<file path="config.mk">
export PLATFORM = asap7
export DESIGN_NAME = uart_core_param
export DESIGN_NICKNAME = d
export VERILOG_FILES = /design/src/rtl/uart_core_param.sv
export SDC_FILE = /design/constraint.sdc
export NUM_CORES = 1
export LEC_CHECK = 0
export BUFFER_PORTS_ARGS = -buffer_cell BUFx2_ASAP7_75t_R
export CAP_MARGIN = 20
export CELL_PAD_IN_SITES_DETAIL_PLACEMENT = 1
export CELL_PAD_IN_SITES_GLOBAL_PLACEMENT = 2
export CORE_UTILIZATION = 40
export CORNER = BC
export CTS_CLUSTER_DIAMETER = 30
export DETAILED_ROUTE_END_ITERATION = 16
export PLACE_DENSITY_LB_ADDON = 0.1
export SYNTH_ARGS = -nofsm -noshare
export SYNTH_HDL_FRONTEND = slang
export SYNTH_SLANG_ARGS = --single-unit
</file>
<file path="constraint.sdc">
# times in ps, capacitances in fF
create_clock -name clk -period 230 [get_ports clk]
set_input_delay 46 -clock clk [delete_from_list [all_inputs] [get_ports clk]]
set_output_delay 46 -clock clk [all_outputs]
set_load 5 [all_outputs]
</file>
<file path="src/rtl/uart_core_param.sv">
// uart_core_param: parametrised single-clock UART core.
// TX uses a valid/ready handshake. RX has a 2-flop synchroniser and reports
// parity and framing errors. Bit and sample timing come from clock enables
// derived from clk; no logic runs on a derived clock.
// Optional feature: define UART_LOOPBACK_EN to add the i_Loopback port, which
// routes the internal TX line into the RX synchroniser and holds o_Tx_Serial high.
module uart_core_param #(
  parameter int CLOCK_RATE    = 25000000,
  parameter int BAUD_RATE     = 115200,
  parameter int RX_OVERSAMPLE = 16,
  parameter int DATA_BITS     = 8,
  parameter int PARITY        = 0,
  parameter int STOP_BITS     = 1
) (
  input  logic                 clk,
  input  logic                 reset,
`ifdef UART_LOOPBACK_EN
  input  logic                 i_Loopback,
`endif
  input  logic [DATA_BITS-1:0] i_Tx_Data,
  input  logic                 i_Tx_Valid,
  output logic                 o_Tx_Ready,
  output logic                 o_Tx_Serial,
  output logic                 o_Tx_Active,
  input  logic                 i_Rx_Serial,
  output logic [DATA_BITS-1:0] o_Rx_Data,
  output logic                 o_Rx_Valid,
  output logic                 o_Rx_Parity_Err,
  output logic                 o_Rx_Frame_Err,
  output logic                 o_Rx_Busy
);

  localparam int BIT_DIV = CLOCK_RATE / BAUD_RATE;
  localparam int SMP_DIV = CLOCK_RATE / (BAUD_RATE * RX_OVERSAMPLE);
  localparam int BIT_W   = (BIT_DIV > 1) ? $clog2(BIT_DIV) : 1;
  localparam int SMP_W   = (SMP_DIV > 1) ? $clog2(SMP_DIV) : 1;
  localparam int OVS_W   = $clog2(RX_OVERSAMPLE);

  localparam logic [BIT_W-1:0] BIT_LAST  = BIT_W'(BIT_DIV - 1);
  localparam logic [SMP_W-1:0] SMP_LAST  = SMP_W'(SMP_DIV - 1);
  localparam logic [OVS_W-1:0] OVS_LAST  = OVS_W'(RX_OVERSAMPLE - 1);
  localparam logic [OVS_W-1:0] OVS_HALF  = OVS_W'(RX_OVERSAMPLE / 2 - 1);
  localparam logic [3:0]       DATA_LAST = 4'(DATA_BITS - 1);
  localparam logic [3:0]       STOP_LAST = 4'(STOP_BITS - 1);

  typedef enum logic [2:0] {
    TX_IDLE   = 3'd0,
    TX_START  = 3'd1,
    TX_DATA   = 3'd2,
    TX_PARITY = 3'd3,
    TX_STOP   = 3'd4
  } tx_state_t;

  typedef enum logic [2:0] {
    RX_IDLE   = 3'd0,
    RX_START  = 3'd1,
    RX_DATA   = 3'd2,
    RX_PARITY = 3'd3,
    RX_STOP   = 3'd4,
    RX_BREAK  = 3'd5
  } rx_state_t;

  // Parity bit that completes the configured odd/even weight of a word.
  function automatic logic parity_bit(input logic [DATA_BITS-1:0] d);
    if (PARITY == 1) begin
      parity_bit = ~(^d);
    end else begin
      parity_bit = ^d;
    end
  endfunction

  tx_state_t            tx_state_r;
  logic [BIT_W-1:0]     tx_div_r;
  logic [3:0]           tx_bit_r;
  logic [DATA_BITS-1:0] tx_shift_r;
  logic                 tx_par_r;
  logic                 tx_serial_r;
  logic                 tx_ready_r;
  logic                 tx_active_r;

  rx_state_t            rx_state_r;
  logic [SMP_W-1:0]     smp_cnt_r;
  logic                 smp_tick_r;
  logic                 rx_meta_r;
  logic                 rx_sync_r;
  logic [OVS_W-1:0]     rx_tick_r;
  logic [3:0]           rx_bit_r;
  logic [DATA_BITS-1:0] rx_shift_r;
  logic                 rx_par_r;
  logic [DATA_BITS-1:0] rx_data_r;
  logic                 rx_valid_r;
  logic                 rx_perr_r;
  logic                 rx_ferr_r;
  logic                 rx_busy_r;
  logic                 rx_src_s;

`ifdef UART_LOOPBACK_EN
  assign rx_src_s    = i_Loopback ? tx_serial_r : i_Rx_Serial;
  assign o_Tx_Serial = i_Loopback ? 1'b1 : tx_serial_r;
`else
  assign rx_src_s    = i_Rx_Serial;
  assign o_Tx_Serial = tx_serial_r;
`endif

  assign o_Tx_Ready      = tx_ready_r;
  assign o_Tx_Active     = tx_active_r;
  assign o_Rx_Data       = rx_data_r;
  assign o_Rx_Valid      = rx_valid_r;
  assign o_Rx_Parity_Err = rx_perr_r;
  assign o_Rx_Frame_Err  = rx_ferr_r;
  assign o_Rx_Busy       = rx_busy_r;

  // TX FSM: accepts a word, then shifts start, data, parity and stop bits.
  always_ff @(posedge clk) begin
    if (reset) begin
      tx_state_r  <= TX_IDLE;
      tx_div_r    <= '0;
      tx_bit_r    <= 4'd0;
      tx_shift_r  <= '0;
      tx_par_r    <= 1'b0;
      tx_serial_r <= 1'b1;
      tx_ready_r  <= 1'b1;
      tx_active_r <= 1'b0;
    end else begin
      case (tx_state_r)
        TX_IDLE: begin
          if (i_Tx_Valid && tx_ready_r) begin
            tx_state_r  <= TX_START;
            tx_div_r    <= '0;
            tx_bit_r    <= 4'd0;
            tx_shift_r  <= i_Tx_Data;
            tx_par_r    <= parity_bit(i_Tx_Data);
            tx_serial_r <= 1'b0;
            tx_ready_r  <= 1'b0;
            tx_active_r <= 1'b1;
          end else begin
            // Ready comes back one cycle after the last stop bit ends.
            tx_ready_r <= 1'b1;
          end
        end
        TX_START: begin
          if (tx_div_r == BIT_LAST) begin
            tx_div_r    <= '0;
            tx_state_r  <= TX_DATA;
            tx_serial_r <= tx_shift_r[0];
          end else begin
            tx_div_r <= tx_div_r + BIT_W'(1);
          end
        end
        TX_DATA: begin
          if (tx_div_r == BIT_LAST) begin
            tx_div_r <= '0;
            if (tx_bit_r == DATA_LAST) begin
              tx_bit_r <= 4'd0;
              if (PARITY != 0) begin
                tx_state_r  <= TX_PARITY;
                tx_serial_r <= tx_par_r;
              end else begin
                tx_state_r  <= TX_STOP;
                tx_serial_r <= 1'b1;
              end
            end else begin
              tx_bit_r    <= tx_bit_r + 4'd1;
              tx_shift_r  <= {1'b0, tx_shift_r[DATA_BITS-1:1]};
              tx_serial_r <= tx_shift_r[1];
            end
          end else begin
            tx_div_r <= tx_div_r + BIT_W'(1);
          end
        end
        TX_PARITY: begin
          if (tx_div_r == BIT_LAST) begin
            tx_div_r    <= '0;
            tx_state_r  <= TX_STOP;
            tx_serial_r <= 1'b1;
          end else begin
            tx_div_r <= tx_div_r + BIT_W'(1);
          end
        end
        TX_STOP: begin
          if (tx_div_r == BIT_LAST) begin
            tx_div_r <= '0;
            if (tx_bit_r == STOP_LAST) begin
              tx_state_r  <= TX_IDLE;
              tx_active_r <= 1'b0;
              tx_bit_r    <= 4'd0;
            end else begin
              tx_bit_r <= tx_bit_r + 4'd1;
            end
            tx_serial_r <= 1'b1;
          end else begin
            tx_div_r <= tx_div_r + BIT_W'(1);
          end
        end
        default: begin
          tx_state_r  <= TX_IDLE;
          tx_serial_r <= 1'b1;
          tx_active_r <= 1'b0;
          tx_ready_r  <= 1'b0;
        end
      endcase
    end
  end

  // Free-running RX sample tick, one pulse every SMP_DIV cycles.
  always_ff @(posedge clk) begin
    if (reset) begin
      smp_cnt_r  <= '0;
      smp_tick_r <= 1'b0;
    end else if (smp_cnt_r == SMP_LAST) begin
      smp_cnt_r  <= '0;
      smp_tick_r <= 1'b1;
    end else begin
      smp_cnt_r  <= smp_cnt_r + SMP_W'(1);
      smp_tick_r <= 1'b0;
    end
  end

  // Two-flop synchroniser for the asynchronous serial input; idles high.
  always_ff @(posedge clk) begin
    if (reset) begin
      rx_meta_r <= 1'b1;
      rx_sync_r <= 1'b1;
    end else begin
      rx_meta_r <= rx_src_s;
      rx_sync_r <= rx_meta_r;
    end
  end

  // RX FSM: start validation at half a bit, then centre sampling of each bit.
  always_ff @(posedge clk) begin
    if (reset) begin
      rx_state_r <= RX_IDLE;
      rx_tick_r  <= '0;
      rx_bit_r   <= 4'd0;
      rx_shift_r <= '0;
      rx_par_r   <= 1'b0;
      rx_data_r  <= '0;
      rx_valid_r <= 1'b0;
      rx_perr_r  <= 1'b0;
      rx_ferr_r  <= 1'b0;
      rx_busy_r  <= 1'b0;
    end else begin
      rx_valid_r <= 1'b0;
      case (rx_state_r)
        RX_IDLE: begin
          if (!rx_sync_r) begin
            rx_state_r <= RX_START;
            rx_busy_r  <= 1'b1;
            rx_tick_r  <= '0;
          end
        end
        RX_START: begin
          if (smp_tick_r) begin
            if (rx_tick_r == OVS_HALF) begin
              rx_tick_r <= '0;
              rx_bit_r  <= 4'd0;
              if (rx_sync_r) begin
                // Line went back high: a glitch, not a start bit.
                rx_state_r <= RX_IDLE;
                rx_busy_r  <= 1'b0;
              end else begin
                rx_state_r <= RX_DATA;
              end
            end else begin
              rx_tick_r <= rx_tick_r + OVS_W'(1);
            end
          end
        end
        RX_DATA: begin
          if (smp_tick_r) begin
            if (rx_tick_r == OVS_LAST) begin
              rx_tick_r  <= '0;
              rx_shift_r <= {rx_sync_r, rx_shift_r[DATA_BITS-1:1]};
              if (rx_bit_r == DATA_LAST) begin
                rx_bit_r   <= 4'd0;
                rx_state_r <= (PARITY != 0) ? RX_PARITY : RX_STOP;
              end else begin
                rx_bit_r <= rx_bit_r + 4'd1;
              end
            end else begin
              rx_tick_r <= rx_tick_r + OVS_W'(1);
            end
          end
        end
        RX_PARITY: begin
          if (smp_tick_r) begin
            if (rx_tick_r == OVS_LAST) begin
              rx_tick_r  <= '0;
              rx_par_r   <= rx_sync_r;
              rx_state_r <= RX_STOP;
            end else begin
              rx_tick_r <= rx_tick_r + OVS_W'(1);
            end
          end
        end
        RX_STOP: begin
          if (smp_tick_r) begin
            if (rx_tick_r == OVS_LAST) begin
              rx_tick_r  <= '0;
              rx_valid_r <= 1'b1;
              rx_data_r  <= rx_shift_r;
              rx_perr_r  <= (PARITY != 0) && (rx_par_r != parity_bit(rx_shift_r));
              rx_ferr_r  <= ~rx_sync_r;
              rx_busy_r  <= 1'b0;
              // A low stop bit means a break: wait for the line to recover.
              rx_state_r <= rx_sync_r ? RX_IDLE : RX_BREAK;
            end else begin
              rx_tick_r <= rx_tick_r + OVS_W'(1);
            end
          end
        end
        RX_BREAK: begin
          if (rx_sync_r) begin
            rx_state_r <= RX_IDLE;
          end
        end
        default: begin
          rx_state_r <= RX_IDLE;
          rx_busy_r  <= 1'b0;
        end
      endcase
    end
  end

endmodule

</file>
# Yosys cells after proc, flatten, opt, wreduce, memory -nomap -nowiden
# Cells that the tools add are included.
# word_totals
regBits	63
out_inout_bits	15
elab_cells	162
# classes
mux	68
add_sub_neg	5
eq_ne	37
n_bitwise	5
n_reduce_logical	28
# op_table
op	n
$mux 4	15
$mux 3	19
$mux 8	5
$ne 2x2->1 const B	20
$pmux 8 s2	2
$pmux 4 s3	2
$reduce_and 4->1	5
$pmux 3 s6	1
$mux 1	17
$add 4x1->4 const B	4
$pmux 3 s5	1
$reduce_and 7->1	2
$eq 3x2->1 const B	4
$eq 4x3->1 const B	3
$reduce_or 3->1	4
$reduce_and 11->1	1
$eq 3x3->1 const B	3
$add 8x1->8 const B	1
$eq 4x4->1 const B	2
$eq 8x8->1 const B	1
$pmux 1 s4	2
$pmux 4 s2	1
$eq 3x1->1 const B	2
$logic_not 3->1	2
other kinds (14)	24

# Logic depth before layout (Yosys ltp)
# Gate-level depths: netlist (run 1).
# depth
word_depth	5
mapped_depth	8
ltp_nobuf	5

# Least setup slack after synthesis (run 1)
# OpenSTA, ideal clock, no wires.
# synth_timing
kind	reg-to-reg
startpoint	register rx_tick_r[0]
endpoint	register rx_data_r[0] (netlist: o_Rx_Data[0])
slack_ps	30.5
period_less_slack_ps	199.5
setup_time_ps	10.1
t_arrival_ps	189.4
stages_incl_launch_ff	7
path_cell_list	DFFHQNx1 OR3x1 OR3x2 OR3x1 BUFx6f BUFx12f OA211x2
# synth_between
elab_chain_len	2
# synth_lines
item	line	source
start, declared	86	logic [OVS_W-1:0] rx_tick_r;
start signal, assigned	266	rx_tick_r <= rx_tick_r + OVS_W'(1);
start signal, assigned	282	rx_tick_r <= rx_tick_r + OVS_W'(1);
start signal, assigned	293	rx_tick_r <= rx_tick_r + OVS_W'(1);
$eq 4x4->1	299	if (rx_tick_r == OVS_LAST) begin
$reduce_and 3->1 (no source line)	-	
end signal, assigned	302	rx_data_r <= rx_shift_r;
end, declared	90	logic [DATA_BITS-1:0] rx_data_r;
# No other way between the ends.
# A chain may end at the register's enable or synchronous reset.

# Worst setup path after layout (run 1)
# layout_timing
startpoint	register rx_state_r[0]
endpoint	register rx_state_r[2]
# layout_between
elab_chain_len	3
elab_cells_between_ends	19
# layout_lines
item	line	source
start, declared	81	rx_state_t rx_state_r;
start signal, assigned	277	rx_state_r <= (PARITY != 0) ? RX_PARITY : RX_STOP;
start signal, assigned	307	rx_state_r <= rx_sync_r ? RX_IDLE : RX_BREAK;
$eq 3x2->1 (tied with other cells)	245	case (rx_state_r)
$ne 2x2->1 (no source line)	-	
$reduce_and 11->1 (no source line)	-	
# Several ways; a longest one is shown, not always the timed one.

==> results of run 1 <==
-- final timing paths --
kind                      start             to  slack [ps]
hold reg to reg       rx_meta_r      rx_sync_r          32
setup reg to reg  rx_state_r[0]  rx_state_r[2]          24
hold / removal      i_Rx_Serial      rx_meta_r          11
setup / recovery  rx_state_r[0]  rx_state_r[2]          24
-- metal layers --
metal | routed length (um) | global-route usage | share of wire | vias to the layer above
M2 | 405 | 0.1504 | 0.41 | 2002
M6 | 0 | 0 | 0 | 0
M3 | 513 | 0.1507 | 0.52 | 89
M4 | 37 | 0.02056 | 0.038 | 27
M5 | 26 | 0.02882 | 0.026 | 0
M1 | - | - | - | 1452
M7 | 0 | 0 | 0 | -
-- power breakdown --
group          internal (uW)  switching [uW]  leakage, uW  total, uW
clock                    145             177      0.00135        321
sequential               498            50.0       0.0102        548
combinational            254             335       0.0232        589
total                    896             562       0.0347       1460
-- per-stage QoR --
stage	hold slack (ps)	setup WS [ps]	cells	utilization	instance area, um2
floorplan	30.38	30.49	401	-	50.23
global placement	31.11	22.52	498	0.4323	53.49
detailed placement	31.55	19.22	498	0.4323	53.49
finish	11.02	23.81	514	0.4462	55.21
CTS	9.287	23.89	514	0.4462	55.21
global route	7.213	16.53	514	0.4462	55.21
-- critical path: cells and delay by family (launching register included) --
kind | cells | cell delay, ps
and+or+nand+nor | 3 | 87
DFF | 1 | 63
buffers and inverters | 1 | 28
AOI/OAI and AO/OA | 1 | 26
-- kinds of logic (layout without fill, tap and decap cells) --
logic type,count (synthesis),in the layout,synth area share
xor+xnor,7,7,0.02235
compound gates,116,116,0.2633
simple gates,139,139,0.2598
flops,63,63,0.3657
buf+inv,75,106,0.08795
other cells,1,1,0.0008708
-- layout make-up --
| cell class | instances | share of cell area |
|---|---|---|
| well taps | 82 | 0.04331 |
| tie cells | 1 | 0.0007922 |
| clock buffers | 11 | 0.02218 |
| multi-input cells | 262 | 0.4962 |
| clock inverters | 5 | 0.008978 |
| inverters | 52 | 0.04119 |
| repair buffers | 38 | 0.05466 |
| flip-flops and latches | 63 | 0.3327 |
-- sequential cells by signal, indices dropped and copies added, names as in the netlist --
name	flops
rx_meta_r	1
smp_cnt_r	4
o_Tx_Active	1
o_Rx_Busy	1
o_Rx_Data	8
o_Tx_Serial	1
tx_div_r	8
smp_tick_r	1
tx_bit_r	4
o_Tx_Ready	1
rx_state_r	3
tx_shift_r	8
rx_tick_r	4
o_Rx_Frame_Err	1
rx_shift_r	8
rx_sync_r	1
tx_state_r	3
rx_bit_r	4
o_Rx_Valid	1
-- cell usage after synthesis (all sizes together) --
cell type  count  area share
OR3           24       0.042
OR4           11       0.022
AND4          14       0.029
AND2          16       0.029
AOI21         14       0.033
OAI21         13       0.030
AND5           1      0.0023
NOR3           3      0.0096
TIELO          1     0.00087
AND3          15       0.027
AO32           2      0.0046
OR5            3      0.0070
OA211         31       0.072
AO31           1      0.0046
AO221          2      0.0058
NOR2          13       0.023
DFFHQN        63        0.37
NAND2         28       0.049
OR2           10       0.017
OA21          16       0.033
AOI211         9       0.031
INV           52       0.045
XNOR2          5       0.016
XOR2           2      0.0064
AO21          27       0.047
BUF           23       0.043
AO22           1      0.0026
NAND3          1      0.0032
==> impl_results.md, run 1 <==
* Max-slew headroom at 0.8070
* Synthesized flop and latch total at 63
* Pin count of the biggest net entering global routing at 28
* Slew Viols, Final at 0
* Layout Nets at 439
* Setup_tns at 0 ps
* P_leak at 0.03473 uW
* Cell Pwr Density at 26,410 nW/um2
* Status: finished, final reports clean
* TritonCTS Buffers at 9
* Die height at 13.21 um
* Synthesis warning total at 1
* Worst min path class: input pin to flip-flop
* Critical path startpoint category: flip-flop
* RSZ-0062 raised after global routing: false
* Peak Freq at 4850 MHz
* DP Wirelength at 722.3 um
* Worst endpoint required time at 276 ps
* Final worst path period share at 0.8965
* Critical Path Sink Type: flip-flop
* Diode count at 0
* Die Footprint at 174.4 um2
* Register area share after synthesis at 0.3657
* Overflow after GRT at 0
* Share of layout cells above drive strength 1 at 0.3218
* Most common cell after layout, fill and taps aside: DFFHQNx1
* Worst Skew at 3.461 ps
* Slowest CP cell: DFFHQNx1
* Drt first pass iters at 3
* Register Area at 18.37 um2
* Worst slew pin tran at 61.76 ps
* Post-synthesis cell area at 50.23 um2
* Peak VDD IR at 12.96 mV
* Final ANT Viol Nets at 0
* DRT Wirelength at 982 um
* Minimum clock period at 206.2 ps
* Hold buffer count at CTS at 0
* Io pins at 27
* Vias in the first global route at 3,558
* Multi-input logic area at 27.40 um2
* Post-synth net total at 413
* GPL Wtd Cong at 0.5070
* Root buffer cell: BUFx4
* Critical path's largest stage delay at 63 ps
* CTS tree: built
* Crit-path max FO at 10
* Crit path kind: flip-flop to flip-flop
* Avg Vias per Cell at 6.946
* Post-DR wirelength/cell at 1.911 um
* WHS Path Cells at 2
* 1st-iter DRT viols at 88
* Clock buffer depth at 2
* Commonest cells after routing, fill and taps aside: DFFHQNx1, INVx1, OA211x2
* Total clock sinks at 63
* Via count at 3,570
* Instance count of the mapped netlist at 401
* Syn avg cell area at 0.1253 um2
* Total of max-cap violations at 0
* Die Wd at 13.21 um
* Power Total at 1458 uW
* First-pass GRT wire length at 1.628 mm
* Residual DRC count at 0
* CTS resizes at 0
* Clock slew at reported path FFs at 18 ps
* Area Overhead vs Synth at 9.928%
* All-Layer GR Usage at 0.07196
* Clock Latency Late Sink at 48 ps
* R2R depth at 5
* H-tree depth at 3
* Critical Path AT at 252 ps
* Core region area at 123.7 um2
* Initial Util at 0.4059
* Post-CTS setup buffers at 0
* Fillers at 843
* Critical Path, Cell by Cell: INVx1 -> AND4x1 -> OR4x1 -> OR5x1 -> OA211x2
* Unique cell type count in the Yosys netlist at 35
* Final Hold Vio Count at 0
* PortBufs at 25
* Std cell rows at 41
* # setup viols final at 0
No activity file was read; power rests on OpenSTA's default activity.
==> run 2, diff against run 1 <==
--- a/config.mk
+++ b/config.mk
@@ -13,7 +13,9 @@
 export CORNER = BC
 export CTS_CLUSTER_DIAMETER = 30
 export DETAILED_ROUTE_END_ITERATION = 16
+export MAX_ROUTING_LAYER = M5
 export PLACE_DENSITY_LB_ADDON = 0.1
+export SKIP_CTS_REPAIR_TIMING = 1
 export SYNTH_ARGS = -nofsm -noshare
 export SYNTH_HDL_FRONTEND = slang
 export SYNTH_SLANG_ARGS = --single-unit
==> run 2 against run 1 <==
Die area did not move. Setup slack improved by 1.4 ps. Largest power group unchanged. Sequential share of layout area about the same. Critical endpoint is now rx_state_r[0]. First-iteration DRC count decreased by 55%. Via count shrank 0.53%. Global-route usage is 2.2 points higher. Non-clock buffer count is the same. Wire length fell by 0.10%. Flip-flop and latch count unchanged. Maximum frequency grew 0.68%. Clock-buffer cell count increased by 1. Clock power rose by 3%.
==> impl_results.md, run 2 (same netlist as run 1, synthesis figures left out) <==
* Status: finished, final reports clean
* GPL Wtd Cong at 0.5276 (+4.1%)
* Multi-input logic area at 27.40 um2 (unchanged)
* Final Hold Vio Count at 0 (unchanged)
* Drt first pass iters at 5 (+2)
* DP Area at 53.49 um2 (unchanged)
* Cell Pwr Density at 26,590 nW/um2 (+0.70%)
* Clock buffer depth at 2 (unchanged)
* # setup viols final at 0 (unchanged)
* Post-route setup slack at 25.20 ps (+1.393 ps)
* All-Layer GR Usage at 0.09365 (+0.02169)
* Clock slew at reported path FFs at 16 ps (-2 ps)
* Max Used Layer: M5
* Minimum clock period at 204.8 ps (-1.393 ps)
* Power Total at 1469 uW (+0.72%)
* RSZ-0062 raised after global routing: false
* CTS tree: built
* Std cell rows at 41 (unchanged)
* Fillers at 830 (-1.5%)
* Area Overhead vs Synth at 9.957% (about the same)
* Die Footprint at 174.4 um2 (unchanged)
* Overflow after GRT at 0 (unchanged)
* PortBufs at 25 (unchanged)
* Slew Viols, Final at 0 (unchanged)
* Critical Path AT at 251 ps (about the same)
* Crit-path max FO at 10 (unchanged)
* Worst min path class: input pin to flip-flop
* DRT Wirelength at 981 um (-0.10%)
* M4 WL post-DR at 47 um (+27%)
* Cell area after layout at 55.23 um2 (about the same)
* Peak VDD IR at 12.36 mV (-4.6%)
* Max-slew headroom at 0.8023 (-0.004678)
* Vias in the first global route at 3,446 (-3.1%)
* Residual DRC count at 0 (unchanged)
* Die height at 13.21 um (unchanged)
* Final worst path period share at 0.8904 (-0.006057)
* H-tree depth at 3 (unchanged)
* P_leak at 0.03480 uW (+0.19%)
* DP Worst Slack at 20.09 ps (+0.8734 ps)
* Final ANT Viol Nets at 0 (unchanged)
* Worst endpoint required time at 276 ps (about the same)
* Register Area at 18.37 um2 (unchanged)
* Wire length on M2 at 408 um (+0.74%)
* Layout Nets at 439 (unchanged)
* Clock Latency Late Sink at 47 ps (about the same)
* Diode count at 0 (unchanged)
* DP Wirelength at 695.9 um (-3.7%)
* Most common cell after layout, fill and taps aside: DFFHQNx1
* Via count at 3,551 (-0.53%)
* Avg Vias per Cell at 6.936 (-0.14%)
* 1st-iter DRT viols at 40 (-55%)
* Total of max-cap violations at 0 (unchanged)
* First-pass GRT wire length at 1.645 mm (+1.0%)
* Worst Skew at 3.344 ps (-0.1165 ps)
* Total clock sinks at 63 (unchanged)
* Peak Freq at 4883 MHz (+0.68%)
* Io pins at 27 (unchanged)
* Commonest cells after routing, fill and taps aside: DFFHQNx1, INVx1, OA211x2
* Die Wd at 13.21 um (unchanged)
* Crit path kind: flip-flop to flip-flop
* Root buffer cell: BUFx4
* Routed length on M3 at 497 um (-3.1%)
* Share of layout cells above drive strength 1 at 0.3186 (-0.003155)
* Initial Util at 0.4059 (unchanged)
* Post-DR wirelength/cell at 1.916 um (+0.29%)
* Setup_tns at 0 ps (unchanged)
* Worst slew pin tran at 63.25 ps (+1.497 ps)
* Core region area at 123.7 um2 (unchanged)
* Critical Path Sink Type: flip-flop
* TritonCTS Buffers at 9 (unchanged)
* Pin count of the biggest net entering global routing at 28 (unchanged)
* Critical path startpoint category: flip-flop
[run 2: changes by cell type in the layout (fill, tap and decap cells not counted), sizes merged]
cell  before  now
BUF       49   50
INV       57   54
[run 2: through the flow]
step                        util  hold slack (ps)  instances
after floorplan                -            30.38        401
after global placement    0.4323            31.13        498
after detailed placement  0.4323            31.18        498
after CTS                 0.4463            10.54        512
after global routing      0.4463            9.339        512
final                     0.4463            12.67        512
[run 2: final cells by class]
cell class	instances	area share
sequential	63	0.3326
tap	82	0.04329
tie	1	0.0007920
multi-input combinational	262	0.4960
clock buffer	12	0.02878
clock inverter	2	0.002640
inverter	52	0.04118
timing repair buffer	38	0.05465
[run 2: final timing paths]
check	from	endpoint	slack, ps	depth (start not counted)
worst max-delay path	rx_state_r[0]	rx_state_r[0]	25	5
worst max register to register	rx_state_r[0]	rx_state_r[0]	25	5
worst min register to register	rx_meta_r	rx_sync_r	29	1
worst min-delay path	i_Rx_Serial	rx_meta_r	13	2
[run 2: report_power, final]
group | internal, uW | total (uW) | leakage [uW] | switching, uW
clock network | 176 | 331 | 0.00141 | 155
logic | 254 | 589 | 0.0232 | 335
registers | 499 | 549 | 0.0102 | 50.1
total | 929 | 1470 | 0.0348 | 540
[run 2: routing by layer]
metal,GRT usage,vias up
M1,-,1450
M2,0.1584,1966
M3,0.1455,107
M4,0.01898,28
M5,0.02765,0
M6,-,0
M7,-,-
[run 2: worst max-delay path: stages (launching register included)]
cell,delay (ps)
DFFHQNx1,62
INVx1,28
AND4x1,19
OR4x1,35
OR5x1,34
OA211x2,26
==> run 3, diff against run 2 <==
--- a/config.mk
+++ b/config.mk
@@ -9,12 +9,14 @@
 export CAP_MARGIN = 20
 export CELL_PAD_IN_SITES_DETAIL_PLACEMENT = 1
 export CELL_PAD_IN_SITES_GLOBAL_PLACEMENT = 2
+export CORE_MARGIN = 0.5
 export CORE_UTILIZATION = 40
 export CORNER = BC
 export CTS_CLUSTER_DIAMETER = 30
 export DETAILED_ROUTE_END_ITERATION = 16
 export MAX_ROUTING_LAYER = M5
 export PLACE_DENSITY_LB_ADDON = 0.1
+export SETUP_SLACK_MARGIN = 30.0
 export SKIP_CTS_REPAIR_TIMING = 1
 export SYNTH_ARGS = -nofsm -noshare
 export SYNTH_HDL_FRONTEND = slang
==> run 3 against run 2 <==
Clock-buffer cell count rose by 2. Worst hold slack worse by 1.2 ps. Flip-flop and latch count is the same. Maximum frequency is 5.5% higher. Clock power increased by 49%. Sequential share of layout area is 0.99 points lower. Highest routed layer unchanged.
==> impl_results.md, run 3 (same netlist as run 1, synthesis figures left out) <==
* Status: finished, final reports clean
* Diode count at 0 (unchanged)
* Final ANT Viol Nets at 0 (unchanged)
* 1st-iter DRT viols at 47 (+18%)
* All-Layer GR Usage at 0.1066 (+0.01295)
* CTS tree: built
* Initial Util at 0.4079 (+0.001968)
* Critical Path, Cell by Cell: BUFx3 -> AND2x4 -> AND2x2 -> OA211x2 -> OR4x1 -> OAI21x1
* Minimum clock period at 194.1 ps (-10.69 ps)
* Die Wd at 12.21 um (-7.6%)
* Reg power frac at 0.330 (-0.044)
* Most common cell after layout, fill and taps aside: DFFHQNx1
* DP Area at 53.67 um2 (+0.33%)
* Critical Path Sink Type: flip-flop
* Int Pwr at 1084 uW (+17%)
* # setup viols final at 0 (unchanged)
* Die height at 12.21 um (-7.6%)
* Vias in the first global route at 3,392 (-1.6%)
* Cell area after layout at 57.01 um2 (+3.2%)
* Crit path kind: flip-flop to flip-flop
* DRT Wirelength at 953 um (-2.9%)
* Avg Vias per Cell at 6.850 (-1.2%)
* Commonest cells after routing, fill and taps aside: DFFHQNx1, INVx1, OA211x2
* Core region area at 123.1 um2 (-0.48%)
* Final worst path period share at 0.8439 (-0.04647)
* Slowest CP cell: DFFHQNx1
* GPL Wtd Cong at 0.5041 (-4.5%)
* Cell Pwr Density at 28,950 nW/um2 (+8.9%)
* Final Hold Vio Count at 0 (unchanged)
* Clock Latency Late Sink at 47 ps (about the same)
* Clock buffer depth at 2 (unchanged)
* Area Overhead vs Synth at 13.50%
* Critical Path AT at 231 ps (-20 ps)
* Pin count of the biggest net entering global routing at 28 (unchanged)
* P_leak at 0.03703 uW (+6.4%)
* Via count at 3,562 (+0.31%)
* H-tree depth at 3 (unchanged)
* Max-slew headroom at 0.8397 (+0.03739)
* Total of max-cap violations at 0 (unchanged)
* Worst slew pin tran at 51.29 ps (-11.96 ps)
* Logic gate share of total power at 0.372 (-0.029)
* RSZ-0062 raised after global routing: true
* Worst Skew at 2.577 ps (-0.7679 ps)
* Die Footprint at 149.0 um2 (-15%)
* Peak VDD IR at 13.39 mV (+8.3%)
* Crit-path max FO at 10 (unchanged)
* Drt first pass iters at 3 (-2)
* Critical path startpoint category: flip-flop
* Clock slew at reported path FFs at 18 ps (+2 ps)
* Slew Viols, Final at 0 (unchanged)
* Share of layout cells above drive strength 1 at 0.3425 (+0.02386)
* Sw power at 566.4 uW (+4.9%)
* DP Wirelength at 683.9 um (-1.7%)
* Clk pwr share at 0.298 (+0.073)
* Worst min path class: input pin to flip-flop
* Io pins at 27 (unchanged)
* Post-DR wirelength/cell at 1.833 um (-4.3%)
* Overflow after GRT at 0 (unchanged)
* Residual DRC count at 0 (unchanged)
* Net Sw Frac at 0.3432 (-0.02450)
* Peak Freq at 5152 MHz (+5.5%)
* TritonCTS Buffers at 9 (unchanged)
* First-pass GRT wire length at 1.573 mm (-4.4%)
* Layout Nets at 445 (+1.4%)
* PortBufs at 25 (unchanged)
* Setup_tns at 0 ps (unchanged)
* Total clock sinks at 63 (unchanged)
* Std cell rows at 41 (unchanged)
* Root buffer cell: BUFx4
* Critical path's largest stage delay at 44 ps (-18 ps)
* Worst endpoint required time at 267 ps (-9 ps)
[run 3: power groups by stage]
stage	Clock [uW]	Combinational [uW]	Sequential (uW)
after floorplan	0	538	550
after global placement	0	599	560
after detailed placement	0	598	561
after CTS	497	599	545
after global routing	510	640	549
final	492	614	545
[run 3: stage by stage]
| stage | utilization | instances | hold slack [ps] | total power (uW) | setup slack (ps) |
|---|---|---|---|---|---|
| final | 0.4629 | 520 | 11.45 | 1650 | 35.89 |
| after global routing | 0.4629 | 520 | 7.504 | 1699 | 29.10 |
| after CTS | 0.4586 | 516 | 9.421 | 1641 | 26.32 |
| after detailed placement | 0.4358 | 500 | 30.81 | 1158 | 23.49 |
| after global placement | 0.4358 | 500 | 30.80 | 1159 | 26.98 |
| after floorplan | - | 401 | 30.38 | 1087 | 30.49 |
[run 3: final cells by class]
type	instances	area (um2)
clock inverter	2	0.2187
tap	82	2.391
tie	1	0.04374
multi-input combinational	262	27.43
timing repair buffer	44	3.660
fill	826	66.13
sequential	63	18.40
clock buffer	14	2.581
inverter	52	2.289
[run 3: metal layers]
metal  vias to the layer above  track usage  share of wire  wire, um
M1                        1464            -              -         -
M2                        1951       0.1901           0.42       402
M3                         113       0.1596           0.50       479
M4                          34      0.01874          0.045        43
M5                           0      0.03284          0.027        26
M6                           0            -              0         0
M7                           -            -              0         0
[run 3: critical path, delay by kind of cell, from the launching register on]
family / cells / cell delay (ps)
AND/OR/NAND/NOR: 3 / 76
buffers and inverters: 1 / 24
flip-flops: 1 / 44
AO/OA/AOI/OAI: 2 / 36
[run 3: final timing paths]
| kind | from | to | slack (ps) | cells after the start |
|---|---|---|---|---|
| hold / removal | i_Rx_Serial | rx_meta_r | 11 | 2 |
| hold reg to reg | rx_meta_r | rx_sync_r | 28 | 1 |
| setup reg to reg | tx_state_r[2] | tx_bit_r[1] | 36 | 6 |
| setup / recovery | tx_state_r[2] | tx_bit_r[1] | 36 | 6 |
